[src/rtl/jk_mod_counter_pkg.sv]
// Shared constants for the JK-cell mod-N counter: JK excitation codes and
// count-direction encoding.
package jk_mod_counter_pkg;

    typedef enum logic [1:0] {
        JK_HOLD   = 2'b00,
        JK_RESET  = 2'b01,
        JK_SET    = 2'b10,
        JK_TOGGLE = 2'b11
    } jk_code_e;

    localparam logic DIR_DOWN = 1'b0;
    localparam logic DIR_UP   = 1'b1;

endpackage

[src/rtl/jk_mod_counter_cell.sv]
// Single JK flip-flop storage cell with asynchronous active-low reset.
module jk_cell
    import jk_mod_counter_pkg::*;
(
    input  logic clk,
    input  logic reset,
    input  logic J,
    input  logic K,
    output logic Q
);

    always_ff @(posedge clk or negedge reset) begin
        if (!reset) begin
            Q <= 1'b0;
        end else begin
            case ({J, K})
                JK_HOLD:  Q <= Q;
                JK_RESET: Q <= 1'b0;
                JK_SET:   Q <= 1'b1;
                default:  Q <= ~Q;
            endcase
        end
    end

endmodule

[src/rtl/jk_mod_counter.sv]
// Mod-N up/down counter built from JK cells; this level computes the per-bit
// J/K excitation, the combinational terminal count and the registered wrap pulse.
module jk_mod_counter
    import jk_mod_counter_pkg::*;
#(
    parameter int WIDTH   = 4,
    parameter int MODULUS = 10
) (
    input  logic             clk,
    input  logic             reset,
    input  logic             en,
    input  logic             up,
    input  logic             load,
    input  logic [WIDTH-1:0] d,
    output logic [WIDTH-1:0] q,
    output logic             tc,
    output logic             wrap
);

    localparam logic [WIDTH-1:0] MAX_Q = WIDTH'(MODULUS - 1);
    localparam logic [WIDTH:0]   MOD_W = (WIDTH + 1)'(MODULUS);

    logic [WIDTH-1:0] w_q;
    logic [WIDTH-1:0] w_nxt;
    logic [WIDTH-1:0] w_j;
    logic [WIDTH-1:0] w_k;
    logic             w_upd;
    logic             w_wrap_nxt;
    logic             w_q_oor;
    logic             r_wrap;

    // Widened compares stay meaningful even when MODULUS == 2**WIDTH.
    assign w_q_oor = ({1'b0, w_q} >= MOD_W);

    always_comb begin
        w_upd      = 1'b0;
        w_nxt      = w_q;
        w_wrap_nxt = 1'b0;
        if (load) begin
            w_upd = 1'b1;
            w_nxt = ({1'b0, d} >= MOD_W) ? MAX_Q : d;
        end else if (en) begin
            w_upd = 1'b1;
            if (up == DIR_UP) begin
                if (w_q_oor || (w_q == MAX_Q)) begin
                    w_nxt      = '0;
                    w_wrap_nxt = 1'b1;
                end else begin
                    w_nxt = WIDTH'({1'b0, w_q} + (WIDTH + 1)'(1));
                end
            end else begin
                if (w_q_oor || (w_q == '0)) begin
                    w_nxt      = MAX_Q;
                    w_wrap_nxt = 1'b1;
                end else begin
                    w_nxt = WIDTH'({1'b0, w_q} - (WIDTH + 1)'(1));
                end
            end
        end
    end

    for (genvar gi = 0; gi < WIDTH; gi++) begin : g_cell
        assign {w_j[gi], w_k[gi]} = !w_upd     ? JK_HOLD
                                  : w_nxt[gi]  ? JK_SET
                                  :              JK_RESET;

        jk_cell u_cell (
            .clk   (clk),
            .reset (reset),
            .J     (w_j[gi]),
            .K     (w_k[gi]),
            .Q     (w_q[gi])
        );
    end

    always_ff @(posedge clk or negedge reset) begin
        if (!reset) begin
            r_wrap <= 1'b0;
        end else begin
            r_wrap <= w_wrap_nxt;
        end
    end

    assign q    = w_q;
    assign wrap = r_wrap;
    assign tc   = en & ~load & ((up & (w_q == MAX_Q)) | (~up & (w_q == '0)));

endmodule
[config.mk]
export PLATFORM = ihp-sg13g2
export DESIGN_NAME = jk_mod_counter
export DESIGN_NICKNAME = d
export VERILOG_FILES = /design/src/rtl/jk_mod_counter_pkg.sv /design/src/rtl/jk_mod_counter_cell.sv /design/src/rtl/jk_mod_counter.sv
export SDC_FILE = /design/constraint.sdc
export NUM_CORES = 1
export LEC_CHECK = 0
export BUFFER_PORTS_ARGS = -buffer_cell sg13g2_buf_1
export CAP_MARGIN = 20
export CORE_AREA = 24 24 87 90
export DETAILED_ROUTE_END_ITERATION = 12
export DIE_AREA = 0 0 111 114
export PLACE_DENSITY = 0.43
export REMOVE_ABC_BUFFERS = 1
export SLEW_MARGIN = 20
export SYNTH_ARGS = -nofsm -noshare
export SYNTH_HDL_FRONTEND = slang
export SYNTH_SLANG_ARGS = --single-unit
[constraint.sdc]
create_clock -name clk -period 1.21 [get_ports clk]
set_clock_uncertainty 0.1 [all_clocks]
set_input_delay 0.242 -clock clk [delete_from_list [all_inputs] [get_ports clk]]
set_output_delay 0.242 -clock clk [all_outputs]
set_load 0.01 [all_outputs]
[ihp-sg13g2_excerpts/config.mk]
# Some lines of ihp-sg13g2/config.mk
# A value set with ?= is a default, which the design's own settings replace.
export DONT_USE_CELLS += \
sg13g2_lgcp_1 \
sg13g2_sighold \
sg13g2_slgcp_1 \
sg13g2_dfrbp_2
export CORE_MARGIN ?= 17.5
export PLACE_DENSITY ?= 0.65
export MIN_ROUTING_LAYER    ?= Metal2
export MAX_ROUTING_LAYER    ?= Metal5
[ihp-sg13g2_excerpts/tech.lef]
# Some lines of ihp-sg13g2/lef/sg13g2_tech.lef
LAYER Metal1
  TYPE ROUTING ;
  DIRECTION HORIZONTAL ;
  PITCH 0.42 ;
  WIDTH 0.16 ;
END Metal1
LAYER Metal2
  TYPE ROUTING ;
  DIRECTION VERTICAL ;
  PITCH 0.48 ;
  WIDTH 0.20 ;
END Metal2
LAYER Metal3
  TYPE ROUTING ;
  DIRECTION HORIZONTAL ;
  PITCH 0.42 ;
  WIDTH 0.20 ;
END Metal3
LAYER Metal4
  TYPE ROUTING ;
  DIRECTION VERTICAL ;
  PITCH 0.48 ;
  WIDTH 0.20 ;
END Metal4
LAYER Metal5
  TYPE ROUTING ;
  DIRECTION HORIZONTAL ;
  PITCH 0.42 ;
  WIDTH 0.20 ;
END Metal5
# Some lines of ihp-sg13g2/lef/sg13g2_stdcell.lef
SITE CoreSite
  CLASS CORE ;
  SIZE 0.48 BY 3.78 ;
END CoreSite
[ihp-sg13g2_excerpts/setRC.tcl]
# Some lines of ihp-sg13g2/setRC.tcl
# Resistance in kohm and capacitance in pF, per um of wire. Final timing uses extracted values instead.
set_layer_rc -layer Metal2 -resistance 2.53519E-03 -capacitance 1.69121E-04
set_layer_rc -layer Metal3 -resistance 1.54329E-03 -capacitance 1.82832E-04
set_layer_rc -layer Metal4 -resistance 6.31424E-04 -capacitance 1.66454E-04
set_layer_rc -layer Metal5 -resistance 6.84051E-04 -capacitance 8.57431E-05
set_wire_rc -signal -resistance 2.07259E-03 -capacitance 1.73072E-04
set_wire_rc -clock -resistance 2.48603E-03 -capacitance 1.44812E-04
[ihp-sg13g2_excerpts/cells.lib]
/* Excerpt of the cell library that the flow read, with its values unchanged. Cells: for some kinds
   of gate, the type with the most instances after synthesis (run 1). It also covers part of the
   worst setup path after layout (run 1). Some of that path's arcs have their delay table, with only
   the index points near the path's slews and loads. Other cells, attributes and tables are omitted.
   */
/* ihp-sg13g2/lib/sg13g2_stdcell_typ_1p20V_25C.lib */
library (sg13g2_stdcell_typ_1p20V_25C) {
  delay_model : table_lookup;
  capacitive_load_unit (1,pf);
  leakage_power_unit : "1pW";
  time_unit : "1ns";
  voltage_unit : "1V";
  nom_temperature : 25;
  nom_voltage : 1.2;
  operating_conditions (sg13g2_stdcell_typ_1p20V_25C) {
    process : 1;
    temperature : 25;
    voltage : 1.2;
  }
  lu_table_template (TIMING_DELAY_7x7ds1) {
    variable_1 : input_net_transition;
    variable_2 : total_output_net_capacitance;
  }
  cell (sg13g2_a21oi_1) {
    area : 9.072;
    pin (Y) {
      direction : "output";
      function : "!((A1*A2)+B1)";
      timing () {
        related_pin : "A2";
        timing_sense : negative_unate;
        timing_type : combinational;
        cell_fall (TIMING_DELAY_7x7ds1) {
          index_1 ("0.0186, 0.0966");
          index_2 ("0.001, 0.0234, 0.039");
          values ( \
            "0.0437264, 0.138243, 0.202253", \
            "0.0725252, 0.175583, 0.240124" \
          );
        }
      }
    }
    pin (A1) {
      direction : "input";
      capacitance : 0.00301392;
    }
    pin (A2) {
      direction : "input";
      capacitance : 0.00304949;
    }
    pin (B1) {
      direction : "input";
      capacitance : 0.00287829;
    }
  }
  cell (sg13g2_a22oi_1) {
    area : 10.8486;
    cell_leakage_power : 138.865;
    pin (Y) {
      direction : "output";
      function : "!((A1*A2)+(B1*B2))";
    }
    pin (A1) {
      direction : "input";
      capacitance : 0.00310361;
    }
    pin (A2) {
      direction : "input";
      capacitance : 0.00309569;
    }
    pin (B1) {
      direction : "input";
      capacitance : 0.00303787;
    }
    pin (B2) {
      direction : "input";
      capacitance : 0.00301539;
    }
  }
  cell (sg13g2_and2_2) {
    area : 10.8864;
    pin (X) {
      direction : "output";
      function : "(A*B)";
      timing () {
        related_pin : "A";
        timing_sense : positive_unate;
        timing_type : combinational;
        cell_rise (TIMING_DELAY_7x7ds1) {
          index_1 ("0.0186, 0.0966, 0.174");
          index_2 ("0.001, 0.0468");
          values ( \
            "0.0820807, 0.159907", \
            "0.118442, 0.19711", \
            "0.144467, 0.225039" \
          );
        }
      }
    }
    pin (A) {
      direction : "input";
      capacitance : 0.00253864;
    }
    pin (B) {
      direction : "input";
      capacitance : 0.00255322;
    }
  }
  cell (sg13g2_buf_2) {
    area : 9.072;
    pin (X) {
      direction : "output";
      function : "A";
      timing () {
        related_pin : "A";
        timing_sense : positive_unate;
        timing_type : combinational;
        cell_rise (TIMING_DELAY_7x7ds1) {
          index_1 ("0.0966, 0.174");
          index_2 ("0.001, 0.0468, 0.078");
          values ( \
            "0.0935084, 0.164723, 0.20844", \
            "0.117733, 0.190429, 0.234213" \
          );
        }
      }
    }
    pin (A) {
      direction : "input";
      capacitance : 0.00261926;
    }
  }
  cell (sg13g2_buf_8) {
    area : 23.5872;
    cell_leakage_power : 692.69;
    pin (X) {
      direction : "output";
      function : "A";
    }
    pin (A) {
      direction : "input";
      capacitance : 0.00856578;
    }
  }
  cell (sg13g2_dfrbpq_1) {
    area : 48.9888;
    cell_leakage_power : 510.516;
    pin (Q) {
      direction : "output";
      function : "IQ";
    }
    pin (CLK) {
      direction : "input";
      capacitance : 0.00276968;
    }
    pin (D) {
      direction : "input";
      capacitance : 0.00141962;
    }
    pin (RESET_B) {
      direction : "input";
      capacitance : 0.00508666;
    }
    ff (IQ,IQN) {
      clear : "RESET_B'";
      clocked_on : "CLK";
      next_state : "D";
    }
  }
  cell (sg13g2_dfrbpq_2) {
    area : 50.8032;
    pin (Q) {
      direction : "output";
      function : "IQ";
      timing () {
        related_pin : "CLK";
        timing_sense : non_unate;
        timing_type : rising_edge;
        cell_rise (TIMING_DELAY_7x7ds1) {
          index_1 ("0.0186, 0.0966");
          index_2 ("0.001, 0.0468");
          values ( \
            "0.167479, 0.239245", \
            "0.205028, 0.276785" \
          );
        }
      }
    }
    pin (CLK) {
      direction : "input";
      capacitance : 0.00277906;
    }
    pin (D) {
      direction : "input";
      capacitance : 0.00142328;
    }
    pin (RESET_B) {
      direction : "input";
      capacitance : 0.00513072;
    }
    ff (IQ,IQN) {
      clear : "RESET_B'";
      clocked_on : "CLK";
      next_state : "D";
    }
  }
  cell (sg13g2_nand3_1) {
    area : 9.072;
    cell_leakage_power : 87.1848;
    pin (Y) {
      direction : "output";
      function : "!(A*B*C)";
    }
    pin (A) {
      direction : "input";
      capacitance : 0.00287977;
    }
    pin (B) {
      direction : "input";
      capacitance : 0.00300949;
    }
    pin (C) {
      direction : "input";
      capacitance : 0.00297917;
    }
  }
  cell (sg13g2_nor2b_1) {
    area : 9.072;
    cell_leakage_power : 130.258;
    pin (Y) {
      direction : "output";
      function : "!(A+!B_N)";
    }
    pin (A) {
      direction : "input";
      capacitance : 0.00292348;
    }
    pin (B_N) {
      direction : "input";
      capacitance : 0.00226593;
    }
  }
  cell (sg13g2_nor4_1) {
    area : 10.8864;
    pin (Y) {
      direction : "output";
      function : "!(A+B+C+D)";
      timing () {
        related_pin : "D";
        timing_sense : negative_unate;
        timing_type : combinational;
        cell_rise (TIMING_DELAY_7x7ds1) {
          index_1 ("0.0186, 0.0966");
          index_2 ("0.001, 0.0234");
          values ( \
            "0.0712824, 0.340684", \
            "0.0957404, 0.36616" \
          );
        }
      }
    }
    pin (A) {
      direction : "input";
      capacitance : 0.00298675;
    }
    pin (B) {
      direction : "input";
      capacitance : 0.003003;
    }
    pin (C) {
      direction : "input";
      capacitance : 0.00297233;
    }
    pin (D) {
      direction : "input";
      capacitance : 0.00283259;
    }
  }
}
* Word-level counts from Yosys, hierarchy flattened
Cells that the tools add are included.
** Cells by class
- Bitwise gates (word level) :: 11
- Equality and inequality tests :: 9
- $add $sub $neg :: 2
- Multiplexer cells :: 25
- Reductions and logical operators :: 7
- $lt $le $gt $ge :: 2
** Operators by type and width (number)
- $mux 4 :: 6
- $mux 2 :: 8
- $pmux 1 s3 :: 4
- $eq 2x1->1 const B :: 4
- $eq 2x2->1 const B :: 4
- $ge 4x4->1 const B :: 2
- $logic_not 2->1 :: 4
- $mux 1 :: 7
- $not 1->1 :: 6
- $add 4x1->4 const B :: 1
- $and 1x1->1 :: 4
- $eq 4x4->1 const B :: 1
- $logic_not 4->1 :: 1
- $sub 4x1->4 const B :: 1
- $logic_or 1x1->1 :: 2
- $or 1x1->1 :: 1
** Storage, ports and cells
- Output and inout port bits :: 6
- Logic and storage cells :: 61
- Register bits :: 5

* Depth between registers and ports, before layout
Gate-level depths: netlist (run 1).
- Word-level depth :: 10
- Gate-level depth with buffers :: 5
- Mapped depth without buffers :: 4

* Cells and area by module
From an unflattened synthesis (run 1), not the netlist that was laid out.
** Second synthesis, totals
- Cell total of the unflattened synthesis :: 74
- Area, all modules :: 1039.5 µm²
** By module, submodules not included
- jk_mod_counter :: instances 1, cells each 62, area each 742.0 µm²
- jk_cell :: instances 4, cells each 3, area each 74.4 µm²

* Worst setup path after synthesis (run 1)
No wires, ideal clock.
- Path kind :: input to output
- Start point :: input port up
- End point :: output port tc
- Cell stages on the path :: 4
- Path slack :: 202 ps
- Data required time :: 868 ps
- Arrival :: 666 ps
- Cells stage by stage :: buf_8 > and2_2 > a21oi_1 > nor4_1
** On the way
- Longest elaborated chain between the ends :: 4
- Elaborated cells between the ends (all ways) :: 5
- Classes of those cells :: 5 x bitwise
** Ends and longest elaborated chain
- start: declaration :: RTL line jk_mod_counter.sv:12 : input logic up,
- $not 1->1 :: RTL line jk_mod_counter.sv:86 : assign tc = en & ~load & ((up & (w_q == MAX_Q)) | (~up & (w_q == '0)));
- $and 1x1->1 :: RTL line jk_mod_counter.sv:86
- $or 1x1->1 (*) :: RTL line jk_mod_counter.sv:86
- $and 1x1->1 (*) :: RTL line jk_mod_counter.sv:86
- end: declaration :: RTL line jk_mod_counter.sv:16 : output logic tc,
Mark *: on every way between the ends. The rest lies on a longest branch, timed or not.

* Worst setup path in the final report (run 1)
- Start point :: register g_cell[0].u_cell.Q
- End point :: output port tc
** On the way
- Longest elaborated chain between the ends :: 4
- Elaborated cells between the ends (all ways) :: 6
- Classes of those cells :: 1 x eq/ne; 4 x bitwise; 1 x reduce/logical
** Ends and longest elaborated chain
- start: declaration :: RTL line jk_mod_counter_cell.sv:9 : output logic Q
- start signal: assignment :: RTL line jk_mod_counter_cell.sv:20 : default: Q <= ~Q;
- $eq 4x4->1 / $logic_not 4->1 (equally long branches) :: RTL line jk_mod_counter.sv:86
- $and 1x1->1 :: RTL line jk_mod_counter.sv:86
- $or 1x1->1 (*) :: RTL line jk_mod_counter.sv:86
- $and 1x1->1 (*) :: RTL line jk_mod_counter.sv:86
Marked as above.

* Cells and area after synthesis (run 1), for the excerpt's cell types
** Cells by type
- nor2b_1 :: number 6, total area 54.4 µm²
- dfrbpq_1 :: number 5, total area 244.9 µm²
- buf_8 :: number 4, total area 94.3 µm²
- a22oi_1 :: number 4, total area 43.4 µm²
- a21oi_1 :: number 4, total area 36.3 µm²
- nand3_1 :: number 4, total area 36.3 µm²
- nor4_1 :: number 2, total area 21.8 µm²
- and2_2 :: number 1, total area 10.9 µm²
- types not in the excerpt (17) :: number 32, total area 375.6 µm²
- total :: number 62, total area 917.9 µm²

* Cell delays on the worst setup path of the routed design (run 1)
Loads are pin plus wire capacitance. Wire resistance can move a delay away from a plain table lookup.
** Launch
- Path kind :: register to output
- Launch clock arrival :: 0.1439 ns
** Arcs
- dfrbpq_2 :: arc CLK->Q, edge in and out rise->rise, input wire delay 0.0000 ns, input slew 0.0383 ns, fanout 4, load capacitance 0.0186 pF, cell delay 0.2044 ns, output arrival 0.3482 ns
- and2_2 :: arc A->X, edge in and out rise->rise, input wire delay 0.0004 ns, input slew 0.0503 ns, fanout 5, load capacitance 0.0190 pF, cell delay 0.1275 ns, output arrival 0.4762 ns
- a21oi_1 :: arc A2->Y, edge in and out rise->fall, input wire delay 0.0001 ns, input slew 0.0552 ns, fanout 1, load capacitance 0.0035 pF, cell delay 0.0681 ns, output arrival 0.5444 ns
- nor4_1 :: arc D->Y, edge in and out fall->rise, input wire delay 0.0000 ns, input slew 0.0500 ns, fanout 1, load capacitance 0.0034 pF, cell delay 0.1095 ns, output arrival 0.6539 ns
- buf_2 :: arc A->X, edge in and out rise->rise, input wire delay 0.0000 ns, input slew 0.1255 ns, fanout 1, load capacitance 0.0131 pF, cell delay 0.1214 ns, output arrival 0.7753 ns
** At the end point
- Arrival :: 0.7755 ns
- Data required time :: 0.8680 ns
- Path slack :: 0.0925 ns

==> results of run 1 <==
flip-flops by register name (all words and copies together) (netlist names):
register         cells
g_cell.u_cell.Q      4
wrap                 1
cell type report:
type | instances | area share, %
Multi-Input combinational cell | 46 | 51.7
Sequential cell | 5 | 26.6
Timing Repair Buffer | 22 | 17.6
Clock buffer | 3 | 2.91
Clock inverter | 1 | 0.581
Inverter | 1 | 0.581
kinds of logic after synthesis:
logic type	Yosys count	synth area share [%]
AOI/OAI and AO/OA	11	12.2
xor gates and xnor gates	2	3.16
buffers and inverters	11	20.6
DFF	5	26.7
muxes	1	1.98
and+or+nand+nor	32	35.4
cell usage after synthesis:
library cell  n  area (µm²)
o21ai_1       2        18.1
buf_16        1        45.4
buf_4         1        14.5
or3_1         1        12.7
or4_1         1        14.5
nand2b_2      1        14.5
nor4_2        1        21.8
nor3_1        4        36.3
and2_2        1        10.9
buf_1         4        29.0
inv_1         1        5.44
nor4_1        2        21.8
a221oi_1      1        14.5
a22oi_1       4        43.4
dfrbpq_1      5         245
nor2_1        5        36.3
mux2_1        1        18.1
nand4_1       2        21.8
nand2b_1      3        27.2
a21oi_1       4        36.3
nand3_1       4        36.3
nor2b_1       6        54.4
xor2_1        2        29.0
buf_8         4        94.3
nor3_2        1        16.3
layer usage:
| metal | share of wire [%] | wire length, µm |
|---|---|---|
| Metal2 | 54 | 1000 |
| Metal3 | 43 | 797 |
| Metal4 | 3.6 | 68 |
| Metal5 | 0 | 0 |
worst max-delay path, delay by kind of cell, from the launching register on:
kind / cells / cell delay, ns
and+or+nand+nor: 2 / 0.24
DFF: 1 / 0.20
buffers and inverters: 1 / 0.12
AOI/OAI and AO/OA: 1 / 0.07
layout by cell type (no fill, tap or decap):
master     n
nor4_1     2
mux2_1     1
nor3_2     1
buf_2      6
nor2_1     5
nor4_2     1
a221oi_1   1
nand2b_1   3
or3_1      1
nor3_1     4
inv_1      2
nor2b_1    6
a22oi_1    4
dfrbpq_1   3
or4_1      1
xor2_1     2
and2_2     1
o21ai_1    2
nand4_1    2
nand2b_2   1
a21oi_1    4
buf_1     19
dfrbpq_2   2
nand3_1    4
how the worst max path moves through the flow:
stage	depth (start not counted)	start	slack, ns	to
floorplan	3	g_cell[0].u_cell.Q	0.15	tc
global placement	5	up	0.13	tc
detailed placement	5	up	0.12	tc
CTS	4	g_cell[0].u_cell.Q	0.04	tc
global route	4	g_cell[0].u_cell.Q	0.02	tc
finish	4	g_cell[0].u_cell.Q	0.09	tc
power groups by stage:
stage               Clock (mW)  Sequential, mW  Combinational [mW]
global placement             0           0.271               0.126
CTS                     0.0973           0.267               0.126
finish                  0.0957           0.268               0.127
detailed placement           0           0.269               0.127
floorplan                    0           0.280              0.0572
global route             0.106           0.272               0.142
metrics by stage:
stage	utilization, %	area [µm²]	total power [mW]	worst slack (ns)	hold slack, ns
6_report	24.6	936	0.491	0.0925	0.226
5_1_grt	24.6	936	0.520	0.0175	0.232
4_1_cts	24.5	931	0.491	0.0442	0.220
3_5_place_dp	23.6	898	0.395	0.115	0.366
3_3_place_gp	23.6	898	0.397	0.130	0.384
2_1_floorplan	-	735	0.337	0.153	0.225
timing repair:
action                                  4_1_cts  5_1_grt
gates resized for setup                       0        3
hold buffers                                  0        0
endpoints found under the setup margin        0        1
==> results.tsv, run 1 <==
metric	value	unit
run status	finished, final reports clean	
DRC violations left	0	
I/O pin cnt	15	
sequential share of power	54.6	%
post-DP HPWL	1530	µm
Register Area	249	µm²
CTS tree	built	
FF-to-FF End	g_cell[3].u_cell.Q	
gr ovfl total	0	
Fin. Hold Viols	0	
H-tree depth	1	
Clock Root Buffer	buf_2	
Worst-Margin Slew	0.171	ns
worst hold path endpoint	g_cell[0].u_cell.Q	
Max Cap Violations	0	
1st-iter DRT viols	66	
area occupied by multi-input gates	484	µm²
clock sink count	5	
Int Power	357	µW
gr busiest metal	Metal2	
buffers added on ports	14	
largest net degree at the start of global routing	9	
fin crit share	92.4	%
placed cell count	74	
average instance area after synthesis	14.8	µm²
Synth Register Bits	5	
Sw Share	27.2	%
Fin Setup TNS	0	ns
sequential element share of the synthesized area	26.7	%
total of fill cells in the finished design	282	
CP startpoint kind	flop	
Yosys cell types	25	
crit-path max cell delay	0.20	ns
Antenna Cells	0	
ratio of cells with drive above 1 in the final layout	15.4	%
Layout area overhead	1.98	%
total power per unit cell area	525	nW/µm²
cts bufs inserted	3	
crit path time final	1.12	ns
YS warnings	1	
Metal2 Usage GRT	5.82	%
initial antenna violation count	0	
hold wc startpoint	d[0]	
vias per std cell	6.35	
# nets final	88	
Peak Freq	0.895	GHz
Metal4 Track Usage GR	0	%
reg2reg path depth	5	
postcts setup bufs	0	
Worst-Skew Late Latency	0.14	ns
CTS max path bufs	2	
Final setup viols	0	
Sw Pwr	134	µW
Cell Chain, Critical Path	and2_2 -> a21oi_1 -> nor4_1 -> buf_2	
Clock transition at path regs	0.04	ns
final WL	1870	µm
row count	16	
Antenna Violating Nets Remaining	0	
Critical Path RT	0.87	ns
cell count after synthesis	62	
worst reg2reg path startpoint	g_cell[0].u_cell.Q	
RSZ-0062 raised after global routing	false	
clock share of power	19.5	%
GPL Wtd Cong	0.482	
VDD IR max	1.96	mV
vias in the first global route	449	
DIE HEIGHT	114	µm
drt pass-1 iters	4	
relative slew slack	93.2	%
P_leak	178	nW
Hold WC Path Type	input pin to flop	
worst hold path stage count	3	
Synth Cell Area	918	µm²
reg2reg setup slack	0.20	ns
Combinational Power Share	25.9	%
Cell Count, Final, Fillers Out	78	
first-pass GRT wire length	2920	µm
Placeable Area	3800	µm²
die width	111	µm
CP Max Fanout	5	
max-fanout violation count	0	
Slew Viols, Final	0	
crit path DAT	0.78	ns
Crit Path Class	flop to output pin	
Metal3 Use GR	3.32	%
WL per Instance	23.9	µm
vias	495	
Tap Count	0	
CP endpoint kind	output pin	
initial core utilization	24.1	%
die area	12700	µm²
All-Layer GR Usage	2.20	%
Critical Path Slowest Stage Cell	dfrbpq_2	
No activity file was read; power rests on OpenSTA's default activity.
==> inputs of run 2 (changes only) <==
--- a/config.mk
+++ b/config.mk
@@ -11,7 +11,6 @@
 export DETAILED_ROUTE_END_ITERATION = 12
 export DIE_AREA = 0 0 111 114
 export PLACE_DENSITY = 0.43
-export REMOVE_ABC_BUFFERS = 1
 export SLEW_MARGIN = 20
 export SYNTH_ARGS = -nofsm -noshare
 export SYNTH_HDL_FRONTEND = slang
==> results.tsv, run 2 (same netlist as run 1, synthesis figures left out) <==
metric	value	unit
Metal2 WL	1010	µm
vias	471	
syn nets	71	
CTS tree	built	
buffers added on ports	14	
Worst-Margin Slew	0.182	ns
VDD IR max	0.905	mV
worst reg2reg path startpoint	g_cell[1].u_cell.Q	
1st-iter DRT viols	34	
Biggest register	g_cell.u_cell.Q	
Crit Path Class	flop to output pin	
final hold slack	0.222	ns
final WL	1950	µm
Fin. Hold Viols	0	
initial core utilization	24.1	%
Worst Setup EP	tc	
reg2reg setup slack	0.20	ns
All-Layer GR Usage	2.37	%
initial antenna violation count	0	
Setup crit start	g_cell[0].u_cell.Q	
FF-to-FF End	g_cell[0].u_cell.Q	
total power per unit cell area	506	nW/µm²
WL Metal3	942	µm
crit path time final	1.12	ns
die width	111	µm
P_leak	178	nW
placed cell count	76	
fin crit share	92.4	%
I/O pin cnt	15	
Layout area overhead	6.92	%
post-DP HPWL	1670	µm
vias in the first global route	540	
vias per std cell	5.81	
drt pass-1 iters	4	
GPL Wtd Cong	0.485	
RSZ-0062 raised after global routing	false	
most frequent cells in the layout	buf_1 (22), nor2b_1 (6), nor2_1 (5), buf_2 (5)	
Max Cap Violations	0	
CP Max Fanout	6	
gr ovfl total	0	
max FFs per register	4	
# nets final	91	
Worst-Skew Late Latency	0.14	ns
row count	16	
CTS Hold Bufs	0	
DRC violations left	0	
WL per Instance	24.1	µm
CTS max path bufs	2	
Final setup viols	0	
Peak Freq	0.895	GHz
DIE HEIGHT	114	µm
Hold WC Path Type	input pin to flop	
H-tree depth	1	
CP endpoint kind	output pin	
commonest non-fill, non-tap cell in the layout	buf_1	
die area	12700	µm²
Placeable Area	3800	µm²
Cell Count, Final, Fillers Out	81	
Clock transition at path regs	0.03	ns
ratio of cells with drive above 1 in the final layout	14.8	%
Antenna Cells	0	
cts bufs inserted	3	
Critical Path RT	0.87	ns
max-fanout violation count	0	
relative slew slack	92.8	%
largest net degree at the start of global routing	9	
run status	finished, final reports clean	
clock sink count	5	
crit path DAT	0.78	ns
Tap Count	0	
Metal4 routed WL	0	µm
reg2reg path depth	4	
CP startpoint kind	flop	
Antenna Violating Nets Remaining	0	
Clock Root Buffer	buf_2	
Slew Viols, Final	0	
first-pass GRT wire length	3300	µm
Fin Setup TNS	0	ns
-- run 2: per-stage QoR --
| stage | setup WS, ns | util (%) | cell area [µm²] | total power [mW] |
|---|---|---|---|---|
| 2_1_floorplan | 0.202 | - | 918 | 0.399 |
| 3_3_place_gp | 0.100 | 24.4 | 927 | 0.410 |
| 3_5_place_dp | 0.0652 | 24.4 | 927 | 0.408 |
| 4_1_cts | 0.0327 | 25.3 | 962 | 0.499 |
| 5_1_grt | 0.0243 | 25.8 | 982 | 0.529 |
| 6_report | 0.0925 | 25.8 | 982 | 0.497 |
-- run 2: layout make-up --
cell class,count,area [µm²]
clock inverters,1,5.44
fillers,278,2820
clock buffers,3,27.2
inverters,1,5.44
repair buffers,25,201
multi-input cells,46,495
flip-flops and latches,5,247
-- run 2: timing repair --
action,CTS,global route
setup buffers,0,1
hold endpoints to repair,0,0
resized for setup,1,2
endpoints found under the setup margin,1,1
-- run 2: worst min-delay path by stage --
| stage | endpoint | slack [ns] | cells past startpoint | start |
|---|---|---|---|---|
| 3_3_place_gp | g_cell[0].u_cell.Q | 0.38 | 3 | d[0] |
| 6_report | g_cell[0].u_cell.Q | 0.22 | 3 | d[0] |
| 4_1_cts | g_cell[0].u_cell.Q | 0.23 | 3 | d[0] |
| 2_1_floorplan | g_cell[0].u_cell.Q | 0.24 | 0 | reset |
| 5_1_grt | g_cell[0].u_cell.Q | 0.25 | 3 | d[0] |
| 3_5_place_dp | wrap | 0.38 | 1 | wrap |
-- run 2: power by group --
group          internal (mW)  switching, mW
logic                 0.0668         0.0730
registers              0.248         0.0210
clock network         0.0509         0.0375
-- run 2: routing by layer --
layer | share of wire, % | vias up | track usage (%)
Metal5 | 0 | - | 0
Metal4 | 0 | 0 | 0
Metal3 | 48 | 0 | 4.12
Metal2 | 52 | 211 | 5.51
Metal1 | - | 260 | -
-- run 2: worst max-delay path: stages (launching register included) --
cell and delay, ns:
dfrbpq_2 0.23, and2_2 0.13, a21oi_1 0.08, nor4_2 0.09, buf_2 0.11
==> inputs of run 3 (changes only) <==
--- a/config.mk
+++ b/config.mk
@@ -5,7 +5,7 @@
 export SDC_FILE = /design/constraint.sdc
 export NUM_CORES = 1
 export LEC_CHECK = 0
-export BUFFER_PORTS_ARGS = -buffer_cell sg13g2_buf_1
+export BUFFER_PORTS_ARGS = -buffer_cell sg13g2_buf_2
 export CAP_MARGIN = 20
 export CORE_AREA = 24 24 87 90
 export DETAILED_ROUTE_END_ITERATION = 12
==> constraint.sdc (replaced) <==
create_clock -name clk -period 1.21 [get_ports clk]
set_clock_uncertainty 0.1 [all_clocks]
set_input_delay 0.242 -clock clk [delete_from_list [all_inputs] [get_ports clk]]
set_output_delay 0.242 -clock clk [all_outputs]
set_load 0.05 [all_outputs]
==> results.tsv, run 3 (same netlist as run 1, synthesis figures left out) <==
metric	value	unit
clock sink count	5	
Critical Path Slowest Stage Cell	dfrbpq_2	
initial antenna violation count	0	
WL per Instance	24.4	µm
worst reg2reg path startpoint	g_cell[1].u_cell.Q	
CP endpoint kind	output pin	
vias per std cell	5.57	
RSZ-0062 raised after global routing	true	
die width	111	µm
CTS Hold Bufs	0	
most frequent cells in the layout	buf_2 (18), buf_1 (11), nor2b_1 (6)	
Place WS	0.0914	ns
Combinational Power Share	33.3	%
sequential share of power	49.2	%
placed cell count	78	
Hold WC Path Type	input pin to asynchronous set/reset pin	
commonest non-fill, non-tap cell in the layout	buf_2	
Crit Path Class	flop to output pin	
Peak Freq	0.846	GHz
VDD IR max	0.980	mV
final WL	2020	µm
H-tree depth	1	
die area	12700	µm²
Layout area overhead	12.5	%
Tap Count	0	
Placeable Area	3800	µm²
reg2reg path depth	5	
Int Power	372	µW
largest net degree at the start of global routing	9	
fin crit share	97.7	%
Critical Path RT	0.87	ns
Metal2 WL	1250	µm
Sw Share	31.4	%
ratio of cells with drive above 1 in the final layout	32.5	%
max-fanout violation count	0	
Metal4 routed WL	0	µm
Biggest register	g_cell.u_cell.Q	
Slew Viols, Final	0	
Antenna Violating Nets Remaining	0	
crit-path max cell delay	0.21	ns
row count	16	
vias	462	
post-DP HPWL	1690	µm
total of fill cells in the finished design	278	
vias in the first global route	487	
initial core utilization	24.1	%
Post-Place Cell Area	963	µm²
Register Area	247	µm²
Clock Root Buffer	buf_2	
DRC violations left	0	
syn nets	71	
CTS tree	built	
Worst-Margin Slew	0.188	ns
P_leak	176	nW
CP bufs+invs	1	
1st-iter DRT viols	13	
area occupied by multi-input gates	508	µm²
WL Metal3	773	µm
final instance area	1030	µm²
# nets final	93	
Antenna Cells	0	
Max Cap Violations	0	
relative slew slack	92.5	%
run status	finished, final reports clean	
GPL Wtd Cong	0.490	
crit path time final	1.18	ns
Final WS setup	0.0273	ns
CP startpoint kind	flop	
CTS max path bufs	2	
Sw Pwr	171	µW
DIE HEIGHT	114	µm
CP Max Fanout	3	
Worst-Skew Late Latency	0.14	ns
FF-to-FF End	g_cell[2].u_cell.Q	
gr ovfl total	0	
Cell Chain, Critical Path	and2_2 -> a21oi_2 -> nor4_2 -> buf_8	
cts bufs inserted	3	
first-pass GRT wire length	3300	µm
All-Layer GR Usage	2.43	%
max FFs per register	4	
Cell Count, Final, Fillers Out	83	
I/O pin cnt	15	
drt pass-1 iters	2	
Final setup viols	0	
total power per unit cell area	526	nW/µm²
buffers added on ports	14	
reg2reg setup slack	0.20	ns
Fin. Hold Viols	0	
cell family with most CP delay	simple AND/OR/NAND/NOR gates	
final hold slack	0.209	ns
clock share of power	17.4	%
crit path DAT	0.84	ns
Clock transition at path regs	0.04	ns
==> run 3: how the worst max path moves through the flow <==
stage | startpoint | endpoint | slack [ns] | cells past startpoint
after detailed placement | up | tc | 0.09 | 5
after global routing | g_cell[0].u_cell.Q | tc | -0.03 | 4
after CTS | g_cell[0].u_cell.Q | tc | 0.005 | 4
final | g_cell[0].u_cell.Q | tc | 0.03 | 4
after global placement | up | tc | 0.1 | 5
after floorplan | up | tc | 0.006 | 4
==> run 3: metrics by stage <==
| step | total power, mW | utilization [%] | TNS [ns] |
|---|---|---|---|
| final | 0.543 | 27.1 | 0 |
| after global routing | 0.576 | 27.1 | -0.0337 |
| after CTS | 0.540 | 26.2 | 0 |
| after detailed placement | 0.445 | 25.3 | 0 |
| after global placement | 0.447 | 25.3 | 0 |
| after floorplan | 0.431 | - | 0 |
==> run 3: layout make-up <==
class | count | area share, %
Sequential cell | 5 | 23.9
Clock inverter | 1 | 0.527
Multi-Input combinational cell | 46 | 49.2
Timing Repair Buffer | 27 | 23.2
Inverter | 1 | 0.527
Clock buffer | 3 | 2.64
==> run 3: power groups by stage <==
stage,Clock [mW],Combinational (mW),Sequential [mW]
after CTS,0.0964,0.178,0.266
after detailed placement,0,0.178,0.268
after global placement,0,0.178,0.269
final,0.0947,0.181,0.267
after floorplan,0,0.167,0.264
after global routing,0.106,0.200,0.270
==> run 3: repair_timing <==
action	in CTS	in global routing
setup buffers	0	1
setup endpoints to repair	0	1
gates resized for setup	0	5
==> run 3: per-layer routing <==
| layer | vias up | part of all wire, % | track usage (%) |
|---|---|---|---|
| Metal1 | 262 | - | - |
| Metal2 | 200 | 62 | 6.86 |
| Metal5 | - | 0 | 0 |
| Metal4 | 0 | 0 | 0 |
| Metal3 | 0 | 38 | 3.35 |
